**src/rtl/s_mem_arbiter.sv**
```systemverilog
`default_nettype none
// ---------------------------------------------------------------------------
// s_mem_arbiter: round-robin, lock-aware owner arbiter for a 256x8 s_memory.
// Rev 1.0
// ---------------------------------------------------------------------------
module s_mem_arbiter (
  input  logic       CLOCK_50,
  input  logic       reset,
  input  logic [2:0] req,
  input  logic [2:0] lock,
  input  logic [7:0] addr0,
  input  logic [7:0] addr1,
  input  logic [7:0] addr2,
  input  logic [7:0] wdata0,
  input  logic [7:0] wdata1,
  input  logic [7:0] wdata2,
  input  logic [2:0] wren,
  output logic [2:0] grant,
  output logic [2:0] rvalid,
  output logic [7:0] rdata,
  output logic [7:0] mem_address,
  output logic [7:0] mem_data,
  output logic       mem_wren,
  input  logic [7:0] mem_q,
  output logic [1:0] owner,
  output logic       busy
);

  // Encoding chosen so the state value is directly the owner index (3 = none).
  typedef enum logic [1:0] {
    OWN0 = 2'd0,
    OWN1 = 2'd1,
    OWN2 = 2'd2,
    IDLE = 2'd3
  } state_t;

  state_t     state_q, state_d;
  logic [1:0] rr_q, rr_d;
  logic [2:0] rvalid_q, rvalid_d;

  logic [3:0] w_pend;
  logic [3:0] w_req;
  logic [3:0] w_lock;
  logic [3:0] w_wren;
  logic [1:0] w_c0, w_c1, w_c2, w_pick;
  logic       w_own;
  logic       w_access;
  logic [7:0] w_sel_addr, w_sel_data;

  function automatic logic [1:0] inc3(input logic [1:0] v);
    return (v == 2'd2) ? 2'd0 : v + 2'd1;
  endfunction

  // Index 3 is padded with zero so IDLE's encoding never selects a live bit.
  assign w_req  = {1'b0, req};
  assign w_lock = {1'b0, lock};
  assign w_wren = {1'b0, wren};
  assign w_pend = w_req | w_lock;

  assign w_c0 = rr_q;
  assign w_c1 = inc3(w_c0);
  assign w_c2 = inc3(w_c1);

  always_comb begin
    w_pick = w_c2;
    if (w_pend[w_c0])
      w_pick = w_c0;
    else if (w_pend[w_c1])
      w_pick = w_c1;
  end

  assign w_own    = (state_q != IDLE);
  assign w_access = w_own && w_req[state_q] && !reset;

  always_comb begin
    w_sel_addr = 8'd0;
    w_sel_data = 8'd0;
    case (state_q)
      OWN0: begin w_sel_addr = addr0; w_sel_data = wdata0; end
      OWN1: begin w_sel_addr = addr1; w_sel_data = wdata1; end
      OWN2: begin w_sel_addr = addr2; w_sel_data = wdata2; end
      default: begin w_sel_addr = 8'd0; w_sel_data = 8'd0; end
    endcase
  end

  always_comb begin
    state_d  = state_q;
    rr_d     = rr_q;
    rvalid_d = 3'b000;
    if (state_q == IDLE) begin
      if (|w_pend)
        state_d = state_t'(w_pick);
    end else if (!w_req[state_q] && !w_lock[state_q]) begin
      state_d = IDLE;
      rr_d    = inc3(state_q);
    end
    if (w_access && !w_wren[state_q])
      rvalid_d = 3'b001 << state_q;
  end

  always_ff @(posedge CLOCK_50) begin
    if (reset) begin
      state_q  <= IDLE;
      rr_q     <= 2'd0;
      rvalid_q <= 3'b000;
    end else begin
      state_q  <= state_d;
      rr_q     <= rr_d;
      rvalid_q <= rvalid_d;
    end
  end

  assign grant       = w_own ? (3'b001 << state_q) : 3'b000;
  assign owner       = state_q;
  assign busy        = |grant;
  assign rvalid      = rvalid_q;
  assign rdata       = ((|rvalid_q) && !reset) ? mem_q : 8'd0;
  assign mem_address = w_access ? w_sel_addr : 8'd0;
  assign mem_data    = w_access ? w_sel_data : 8'd0;
  assign mem_wren    = w_access && w_wren[state_q];

endmodule
`default_nettype wire
```
**config.mk**
```make
export PLATFORM = ihp-sg13g2
export DESIGN_NAME = s_mem_arbiter
export DESIGN_NICKNAME = d
export VERILOG_FILES = /design/src/rtl/s_mem_arbiter.sv
export SDC_FILE = /design/constraint.sdc
export NUM_CORES = 1
export LEC_CHECK = 0
export BUFFER_PORTS_ARGS = -buffer_cell sg13g2_buf_2
export CAP_MARGIN = 15
export CORE_MARGIN = 20
export CORE_UTILIZATION = 40
export CTS_BUF_LIST = sg13g2_buf_16
export DETAILED_ROUTE_END_ITERATION = 8
export PLACE_DENSITY_LB_ADDON = 0.1
export SYNTH_ARGS = -nofsm -noshare
export SYNTH_HDL_FRONTEND = slang
export SYNTH_SLANG_ARGS = --single-unit
```
**constraint.sdc**
```tcl
create_clock -name CLOCK_50 -period 1.5 [get_ports CLOCK_50]
set_clock_uncertainty 0.15 [all_clocks]
set_input_delay 0.15 -clock CLOCK_50 [delete_from_list [all_inputs] [get_ports CLOCK_50]]
set_output_delay 0.15 -clock CLOCK_50 [all_outputs]
set_load 0.005 [all_outputs]
```
---- Word-level counts from Yosys, hierarchy flattened ----
Cells that the tools add are included.
operators by class
  add/sub/neg operators ................... 3
  order comparisons ....................... 3
  eq/ne operators ......................... 7
  shift operators ......................... 1
  muxes and demuxes ....................... 24
  bitwise gates (word level) .............. 3
  reductions and logical operators ........ 18
operators by type and width
  cell                                                 number
  one-hot mux 8 bit (3 select lines)                   2
  2-to-1 mux 8 bit                                     3
  2-to-1 mux 2 bit                                     8
  binary-select mux 1 bit (select 2 bit)               5
  < comparator 2 x 3 -> 1 bit (second input constant)  3
  == test 2 bit (second input constant)                4
  adder 2 x 1 -> 2 bit (second input constant)         3
  logical AND 1 bit                                    6
  OR reduction 3 bit                                   2
  2-to-1 mux 1 bit                                     5
  zero test 1 bit                                      4
  AND reduction 2 bit                                  2
  OR reduction 4 bit                                   1
  2-to-1 mux 3 bit                                     1
  bitwise OR 3 bit                                     1
  left shift 1 x 2 -> 3 bit (first input constant)     1
  == test 2 x 1 -> 1 bit (second input constant)       1
  zero test 2 bit                                      1
  != test 2 x 1 -> 1 bit (second input constant)       1
  != test 2 bit (second input constant)                1
  NOT 1 bit                                            2
  nonzero test 2 bit                                   1
  OR reduction 2 bit                                   1
word-level totals
  flip-flop bits (word level) ............. 7
  input bits .............................. 67
  word-level logic and storage cells ...... 62

---- Depth between registers and ports, before layout ----
Gate-level depths: netlist (run 1).
  word-level depth ........................ 8
  gate-level depth with buffers ........... 6

---- Worst setup path before layout (run 1) ----
No wires, ideal clock.
  path type ............................... flip-flop to output port
  from .................................... reg state_q[1] (netlist: owner[1])
  to ...................................... out mem_address[4]
  arrival time ............................ 856 ps
  required time ........................... 1200 ps
  setup slack ............................. 344 ps
  stages on the path, launching flop included .. 7
  cells stage by stage .................... dfrbpq_1 > buf_8 > mux2_1 > a22oi_1 > nand2b_1 > buf_2 > nor2_1
between the ends
  longest elaborated chain between the ends .. 5
  elaborated cells on any way between the ends .. 10
  those cells by class .................... eq/ne (3); mux (4); reduce/logical (3)
RTL lines
  element                                 RTL line  source
  start, declared                         37        state_t state_q, state_d;
  start signal, assigned                  107       state_q <= state_d;
  binary-select mux 1 bit (select 2 bit)  73        assign w_access = w_own && w_req[state_q] && !reset;
  2-to-1 mux 1 bit (not written as such)  73
  logical AND 1 bit (2 in a row)          73
  2-to-1 mux 8 bit (*)                    118       assign mem_address = w_access ? w_sel_addr : 8'd0;
  end, declared                           21        output logic [7:0] mem_address,
Mark *: on every way between the ends. The rest lies on a longest branch, timed or not. The select of a mux whose other input is x is not followed.

---- Worst setup path after layout (run 1) ----
  from .................................... reg state_q[0] (netlist: owner[0])
  to ...................................... out mem_address[3]
The elaborated chain is that of the path after synthesis.

==> run metrics, run 1 <==
Cell variety after synth 24; port bufs 100; CTS H-Tree Depth 1; max-fanout violation count 0; Routed Antenna Nets 0; first-pass GRT wire length 9410 µm; Cell Rows 16; detail-routed via count per cell roughly 5.3; fin crit period approximately 1.4 ns; commonest non-fill, non-tap cell in the layout buf_2; VDD IR max roughly 9 mV; pre-CTS setup slack 0.173 ns; clock buffer depth 2; Max Slew Vio Count 0; leak pwr 87.7 nW; Clock Latency Late Sink 0.12 ns; critical path class reg2out; worst path required time 1.20 ns; total global routing overflow 0; # diodes 0; CTS tree done; worst-margin pin slew 0.225 ns; Post-Synthesis Cells 129; total track usage 0.0793; area delta synth->final 64.7%; main combinational cell family by area after synthesis simple AND/OR/NAND/NOR gates; Metal2 WL approximately 3400 µm; status finished, final reports clean; post-synthesis mux area share 0.215; crit start category register; die area 11000 µm²; final WL 6300 µm; FF+latch count, synth 7; cell depth of the worst hold path 2; die span in x approximately 100 µm; drt pass-1 iters 4; tap cells 0; crit end category primary output; fraction of layout cells with a size suffix above 1 0.451; final setup vio count 0; post-synthesis xor/xnor area fraction 0; Setup WS post-layout about 0.11 ns; Net count, final ~310; RSZ-0062 raised after global routing no; Hold Violations, Final 0; largest net degree at the start of global routing 9; DR vias 1297; Routed WL per cell 25.8 µm; Multi-input gate area 1200 µm²; max cap viols 0; crit path DAT approximately 1.1 ns; Remaining DRCs 0; fill count 215; final core occ 0.715; Detailed Place HPWL ~5700 µm; Metal3 WL 2750 µm; Compound-Gate Fraction of Synth Area 0.208; Die H 105 µm; Initial DRC Count 51; Metal4 WL 203 µm; Rel. slew slack 0.910; Syn Std Cell Area roughly 1700 µm²; Root Buffer buf_16; Max Freq 721 MHz; final worst-path cycle share 0.925; vias in the first global route 1325; Setup Buffers After CTS 0; clk sinks 7; most frequent cells in the layout buf_2 (102), nor2_1 (26), a22oi_1 (22); initial antenna violation count 0; setup_tns 0 ns; num ports around 100; Reg area 343 µm²; Hold/Removal Path Class in2reg; Synthesis Warnings 1; hold_buf cts 0; cell count of the worst reg-to-reg path 6; cts bufs inserted 3; RePlAce Congestion 0.619; register area share after synthesis 0.203; Core ar. 3890 µm²; simple-gate portion of the synthesized area 0.286; pwr dens between 500 and 600 nW/µm²; Starting Density 0.434; mean post-synth cell area 13.1 µm²; clock slew at reported path FFs 0.02 ns; Max FO, Critical Path 8
-- layer usage --
layer,up-vias,GRT usage,share of wire
Metal5,-,0,0
Metal4,0,0,0.032
Metal3,27,0.117,0.44
Metal2,576,0.213,0.53
Metal1,694,-,-
-- area by class of cell --
class | count | share of cell area
inverters | 4 | 0.00783
flip-flops and latches | 7 | 0.123
multi-input cells | 107 | 0.433
repair buffers | 115 | 0.367
clock buffers | 3 | 0.0490
tie cells | 7 | 0.0183
clock inverters | 1 | 0.00196
-- where the power goes --
part           switching (mW)  internal, mW
logic                   0.418         0.419
registers              0.0278         0.303
clock network          0.0746         0.292
-- flip-flops by register name (all words and copies together) (netlist names) --
| name | count |
|---|---|
| owner | 2 |
| rr_q | 2 |
| rvalid | 3 |
-- logic make-up (layout without fill, tap and decap cells) --
kind of cell | Yosys count | after routing
simple gates | 54 | 54
compound gates | 33 | 33
flops | 7 | 7
buf+inv | 14 | 123
mux | 20 | 20
other cells | 1 | 7
-- cell usage after synthesis (all sizes together) --
| master | count | area [µm²] |
|---|---|---|
| a22oi | 22 | 239 |
| nor2b | 3 | 30.8 |
| a221oi | 1 | 14.5 |
| tiehi | 1 | 7.26 |
| and4 | 1 | 14.5 |
| nor2 | 26 | 189 |
| dfrbpq | 7 | 343 |
| mux2 | 20 | 363 |
| a21oi | 4 | 36.3 |
| nor4 | 4 | 76.2 |
| buf | 10 | 118 |
| a21o | 2 | 25.4 |
| or2 | 3 | 27.2 |
| nand2b | 1 | 9.07 |
| o21ai | 4 | 36.3 |
| and2 | 9 | 81.6 |
| nand2 | 5 | 36.3 |
| nor3 | 2 | 18.1 |
| inv | 4 | 21.8 |
-- critical path, stage by stage, from the launching register on --
cell	delay, ns
dfrbpq_1	0.19
nor2b_2	0.12
buf_1	0.15
buf_1	0.19
a22oi_1	0.12
nor2_1	0.09
buf_2	0.10
-- through the flow --
step	area [µm²]	hold slack (ns)	total power, mW	cells
5_1_grt	2780	0.0117	1.65	244
2_1_floorplan	1730	0.0576	0.922	135
3_3_place_gp	2630	0.136	1.14	240
4_1_cts	2770	0.0131	1.54	244
3_5_place_dp	2630	0.136	1.17	240
6_report	2780	0.0170	1.53	244
-- path summary, 6_finish.rpt --
check           start              to  slack, ns
max          owner[0]  mem_address[3]       0.11
min           wren[1]       rvalid[1]       0.02
max reg2reg  owner[0]         rr_q[0]       0.20
min reg2reg   rr_q[1]         rr_q[1]       0.24
-- timing repair --
action,in CTS,in global routing
resized for setup,0,2
endpoints found under the hold margin,0,0
setup endpoints to repair,0,8
Note: power is estimated with default switching activity, not from simulation.
==> run 2, diff against run 1 <==
--- a/config.mk
+++ b/config.mk
@@ -10,6 +10,7 @@
 export CORE_MARGIN = 20
 export CORE_UTILIZATION = 40
 export CTS_BUF_LIST = sg13g2_buf_16
+export CTS_CLUSTER_SIZE = 4
 export DETAILED_ROUTE_END_ITERATION = 8
 export PLACE_DENSITY_LB_ADDON = 0.1
 export SYNTH_ARGS = -nofsm -noshare
==> constraint.sdc (replaced) <==
create_clock -name CLOCK_50 -period 1.3 [get_ports CLOCK_50]
set_clock_uncertainty 0.15 [all_clocks]
set_input_delay 0.13 -clock CLOCK_50 [delete_from_list [all_inputs] [get_ports CLOCK_50]]
set_output_delay 0.13 -clock CLOCK_50 [all_outputs]
set_load 0.005 [all_outputs]
==> run 2 against run 1 <==
Cell count rose by 4.5%. Non-clock buffer count rose by 11. Clock power rose by 15%. Sequential power rose by 16%.
==> run metrics, run 2 (synthesis gave the netlist of run 1 again) <==
Core ar. 3890 µm² (unchanged); min-delay src reset; final setup vio count 0 (unchanged); Rel. slew slack 0.897 (-0.0136); Sw Pwr 0.682 mW (+31%); Critical Path Start owner[1]; vias in the first global route 1345 (+1.5%); critical path class reg2out; Seq pwr share 0.192 (-0.023); leak pwr 82.1 nW (-6.5%); fraction of layout cells with a size suffix above 1 0.525 (+0.0747); VDD IR max 10.6 mV (+21%); reg2reg start owner[1]; worst-margin pin slew 0.259 ns (+0.0340 ns); first-pass GRT wire length 9810 µm (+4.3%); detail-routed via count per cell 5.34 (+0.48%); Metal3 WL 2760 µm (+0.55%); cells along the critical path mux2_1 -> a22oi_1 -> nand2b_2 -> buf_8 -> nor2_1 -> buf_2; clock group share of total power 0.211 (-0.028); Starting Density 0.434 (unchanged); Max Slew Vio Count 0 (unchanged); num ports 101 (unchanged); port bufs 100 (unchanged); worst path required time 1.02 ns (-0.18 ns); pwr dens 657 nW/µm² (+19%); drt pass-1 iters 4 (unchanged); tap cells 0 (unchanged); Hold Violations, Final 0 (unchanged); Detailed Place HPWL 5750 µm (+1.2%); DR vias 1362 (+5.0%); Largest register FFs 3 (unchanged); cts bufs inserted 3 (unchanged); Die H 105 µm (unchanged); max-fanout violation count 0 (unchanged); CTS tree done; most frequent cells in the layout buf_2 (103), a22oi_1 (22), mux2_1 (20); Initial DRC Count 50 (-2.0%); die span in x 105 µm (unchanged); crit end category primary output; initial antenna violation count 0 (unchanged); Cell Rows 16 (unchanged); status finished, final reports clean; # diodes 0 (unchanged); commonest non-fill, non-tap cell in the layout buf_2; fin crit period 1.27 ns; RePlAce Congestion 0.619 (about the same); Root Buffer buf_16; crit start category register; slowest stage delay, CP 0.20 ns (about the same); Net count, final 323 (+3.5%); area delta synth->final 79.8%; Routed Antenna Nets 0 (unchanged); crit path DAT 0.99 ns (-0.10 ns); die area 11000 µm² (unchanged); Logic pwr share 0.596 (+0.050); Crit-path slowest cell dfrbpq_2; RSZ-0062 raised after global routing yes; hold_ws 0.0891 ns (+0.0721 ns); Max Freq 785 MHz; Clock Latency Late Sink 0.12 ns (about the same); Hold/Removal Path Class in2reg; Internal 1.31 mW (+30%); Metal2 WL 4000 µm (+19%); Remaining DRCs 0 (unchanged); total global routing overflow 0 (unchanged); clock slew at reported path FFs 0.02 ns (about the same); Metal4 WL 135 µm (-33%); largest net degree at the start of global routing 9 (unchanged); final WL 6900 µm (+9.5%); Max FO, Critical Path 8 (unchanged); total track usage 0.0819 (+0.00260); final worst-path cycle share 0.980; clk sinks 7 (unchanged); Tot Pwr 1.99 mW (+30%); clock buffer depth 2 (unchanged); max cap viols 0 (unchanged); CTS H-Tree Depth 1 (unchanged); switching share of power 0.342 (+0.00242); Routed WL per cell 27.1 µm (+4.7%)
## run 2: path summary, 6_finish.rpt
check	end	slack, ns	cells past startpoint
hold / removal	owner[0]	0.09	3
hold reg to reg	rr_q[1]	0.24	2
setup reg to reg	rr_q[0]	0.10	6
setup / recovery	mem_data[7]	0.03	6
## run 2: worst max-delay path: cells and delay by family (launching register included)
kind / cells / cell delay, ns
AOI/OAI and AO/OA: 1 / 0.07
buffers and inverters: 2 / 0.21
DFF: 1 / 0.20
muxes: 1 / 0.14
and+or+nand+nor: 2 / 0.25
## run 2: layer usage
metal,part of all wire,track usage,vias to the layer above
Metal5,0,0,-
Metal4,0.020,0,0
Metal3,0.40,0.115,35
Metal2,0.58,0.228,610
Metal1,-,-,717
## run 2: final cells by class
cell class | instances | area, µm²
Timing Repair Buffer | 126 | 1220
Fill cell | 170 | 856
Inverter | 4 | 21.8
Clock inverter | 1 | 5.44
Multi-Input combinational cell | 107 | 1250
Tie cell | 7 | 50.8
Clock buffer | 3 | 136
Sequential cell | 7 | 347
## run 2: power by group through the flow
stage                     Combinational (mW)  Clock [mW]  Sequential [mW]
after floorplan                        0.693           0            0.371
after global placement                 0.931           0            0.379
after detailed placement               0.967           0            0.382
after CTS                               1.02       0.428            0.384
after global routing                    1.27       0.436            0.390
final                                   1.19       0.422            0.384
## run 2: per-stage QoR
| step | area (µm²) | setup TNS [ns] | worst slack, ns | util | cells |
|---|---|---|---|---|---|
| final | 3030 | 0 | 0.0258 | 0.780 | 255 |
| after CTS | 2870 | -0.00234 | -0.00234 | 0.739 | 249 |
| after global routing | 3030 | -0.103 | -0.0164 | 0.780 | 255 |
| after detailed placement | 2640 | 0 | 0.0278 | 0.678 | 241 |
| after global placement | 2640 | 0 | 0.0755 | 0.678 | 241 |
| after floorplan | 1730 | 0 | 0.164 | - | 135 |
## run 2: timing repair
| item | CTS | global route |
|---|---|---|
| setup buffers | 1 | 6 |
| gates resized for setup | 13 | 24 |
| hold endpoints to repair | 3 | 0 |
| setup endpoints to repair | 17 | 16 |
| pin swaps | 0 | 5 |
| hold buffers | 3 | 0 |
==> run 3, diff against run 2 <==
--- a/config.mk
+++ b/config.mk
@@ -7,8 +7,10 @@
 export LEC_CHECK = 0
 export BUFFER_PORTS_ARGS = -buffer_cell sg13g2_buf_2
 export CAP_MARGIN = 15
+export CELL_PAD_IN_SITES_DETAIL_PLACEMENT = 0
+export CELL_PAD_IN_SITES_GLOBAL_PLACEMENT = 1
 export CORE_MARGIN = 20
-export CORE_UTILIZATION = 40
+export CORE_UTILIZATION = 26
 export CTS_BUF_LIST = sg13g2_buf_16
 export CTS_CLUSTER_SIZE = 4
 export DETAILED_ROUTE_END_ITERATION = 8
==> constraint.sdc (replaced) <==
create_clock -name CLOCK_50 -period 1.4 [get_ports CLOCK_50]
set_clock_uncertainty 0.15 [all_clocks]
set_input_delay 0.14 -clock CLOCK_50 [delete_from_list [all_inputs] [get_ports CLOCK_50]]
set_output_delay 0.14 -clock CLOCK_50 [all_outputs]
set_load 0.005 [all_outputs]
==> run 3 against run 2 <==
Setup slack gained 0.072 ns. Utilization shrank 32 points. Sequential share of layout area grew 0.83 points. Clock power shrank 5.7%. Combinational power shrank 22%. Cell count shrank 2.7%. Count of clock-buffer cells in the layout is the same. Die area grew 32%. Non-clock buffer count shrank 7. Register-to-register slack gained 0.08 ns. Via count shrank 2.6%. Critical path depth is the same. Largest power group unchanged.
==> run metrics, run 3 (synthesis gave the netlist of run 1 again) <==
slowest stage delay, CP 0.22 ns (+0.02 ns); Routed Antenna Nets 0 (unchanged); fin crit period 1.30 ns; max cap viols 0 (unchanged); pwr dens 598 nW/µm² (-9.1%); final setup vio count 0 (unchanged); worst hold endpoint rvalid[1]; cell depth of the worst hold path 2 (-1); leak pwr 218 nW (+170%); tap cells 0 (unchanged); Cell Rows 20 (+4); Largest register FFs 3 (unchanged); crit-path leading delay family buffers and inverters; Hold/Removal Path Class in2reg; total global routing overflow 0 (unchanged); RSZ-0062 raised after global routing no; commonest non-fill, non-tap cell in the layout buf_2; DP Area 2640 µm² (about the same); max-fanout violation count 0 (unchanged); critical path class reg2out; Starting Density 0.278 (-0.155); Die H 121 µm (+15%); detail-routed via count per cell 5.35 (+0.10%); Hold Violations, Final 0 (unchanged); final core occ 0.464 (-0.315); port bufs 100 (unchanged); reg2reg end rr_q[0]; clock slew at reported path FFs 0.02 ns (about the same); final worst-path cycle share 0.930; Max Slew Vio Count 0 (unchanged); status finished, final reports clean; Cells after DPL 241 (unchanged); Initial DRC Count 64 (+28%); Crit-path slowest cell dfrbpq_2; Metal4 WL 236 µm (+75%); Core ar. 6060 µm² (+56%); cell count of the worst reg-to-reg path 6 (unchanged); drt pass-1 iters 4 (unchanged); DR vias 1326 (-2.6%); VDD IR max 2.96 mV (-72%); final WL 6680 µm (-3.1%); worst-margin pin slew 0.256 ns (-0.00279 ns); Detailed Place HPWL 5880 µm (+2.3%); min-delay src wren[1]; crit start category register; Net count, final 316 (-2.2%); Rel. slew slack 0.898 (+0.00111); cts bufs inserted 3 (unchanged); largest net degree at the start of global routing 9 (unchanged); fill count 401 (+140%); crit path DAT 1.01 ns (+0.02 ns); fraction of layout cells with a size suffix above 1 0.464 (-0.0618); most frequent cells in the layout buf_2 (107), nor2_1 (26), a22oi_1 (22); initial antenna violation count 0 (unchanged); Most Frequent Cell on Critical Path buf_2; r2r setup slk 0.18 ns (+0.08 ns); CP bufs+invs 3 (+1); clock buffer depth 2 (unchanged); # diodes 0 (unchanged); CTS H-Tree Depth 1 (unchanged); die span in x 121 µm (+15%); crit end category primary output; CTS tree done; hold_buf cts 0 (-3); setup_tns 0 ns (unchanged); num ports 101 (unchanged); first-pass GRT wire length 9580 µm (-2.4%); total track usage 0.0623 (-0.0196); Metal2 WL 3790 µm (-5.4%); worst path required time 1.11 ns (+0.09 ns); vias in the first global route 1308 (-2.8%); reg2reg start owner[0]; Metal3 WL 2660 µm (-3.7%); Layout Cells excl Fill 248 (-2.7%); die area 14500 µm² (+32%); critical path depth in cells 6 (unchanged); area delta synth->final 66.8%; clk sinks 7 (unchanged); cells along the critical path buf_2 -> buf_2 -> mux2_1 -> a22oi_1 -> nor2_1 -> buf_2; Routed WL per cell 26.9 µm (-0.41%); Max FO, Critical Path 7 (-1); design area 2810 µm² (-7.2%); Clock Latency Late Sink 0.12 ns (about the same); RePlAce Congestion 0.573 (-7.4%); Root Buffer buf_16; Max Freq 768 MHz; Remaining DRCs 0 (unchanged)
## run 3: cell count changes in the layout (fill, tap and decap cells not counted), sizes merged
cell         previous run  this run
dlygate4sd3             3         0
buf                   126       122
## run 3: stage by stage
step                hold slack, ns  total power, mW  setup slack, ns
CTS                       0.000330             1.67          0.00615
global placement             0.125             1.25            0.163
finish                     0.00646             1.68           0.0974
floorplan                   0.0476            0.988            0.254
detailed placement           0.129             1.25            0.115
global route               0.00795             1.78           0.0192
## run 3: layout make-up
type,instances,area (µm²),share of cell area
multi-input cells,107,1200,0.426
repair buffers,119,1060,0.376
flip-flops and latches,7,345,0.123
clock buffers,3,136,0.0484
tie cells,7,50.8,0.0181
inverters,4,21.8,0.00774
clock inverters,1,5.44,0.00193
## run 3: worst max-delay path by stage
stage | start | end | slack [ns]
3_3_place_gp | owner[1] | mem_data[4] | 0.16
6_report | owner[1] | mem_data[0] | 0.1
4_1_cts | owner[1] | mem_wren | 0.006
3_5_place_dp | owner[1] | mem_data[1] | 0.11
2_1_floorplan | owner[1] | mem_address[4] | 0.25
5_1_grt | owner[0] | mem_data[3] | 0.02
## run 3: layer usage
metal   GRT usage  part of all wire
Metal2      0.170              0.57
Metal3     0.0897              0.40
Metal4          0             0.035
Metal5          0                 0
## run 3: power by group
part	total, mW	switching [mW]	internal (mW)
Sequential	0.355	0.0280	0.327
Clock	0.398	0.0847	0.313
Combinational	0.929	0.457	0.471
Total	1.68	0.570	1.11
## run 3: timing repair
| action | in CTS | in global routing |
|---|---|---|
| hold endpoints to repair | 0 | 0 |
| resized for setup | 3 | 3 |
| endpoints found under the setup margin | 11 | 17 |
| setup buffers | 0 | 3 |
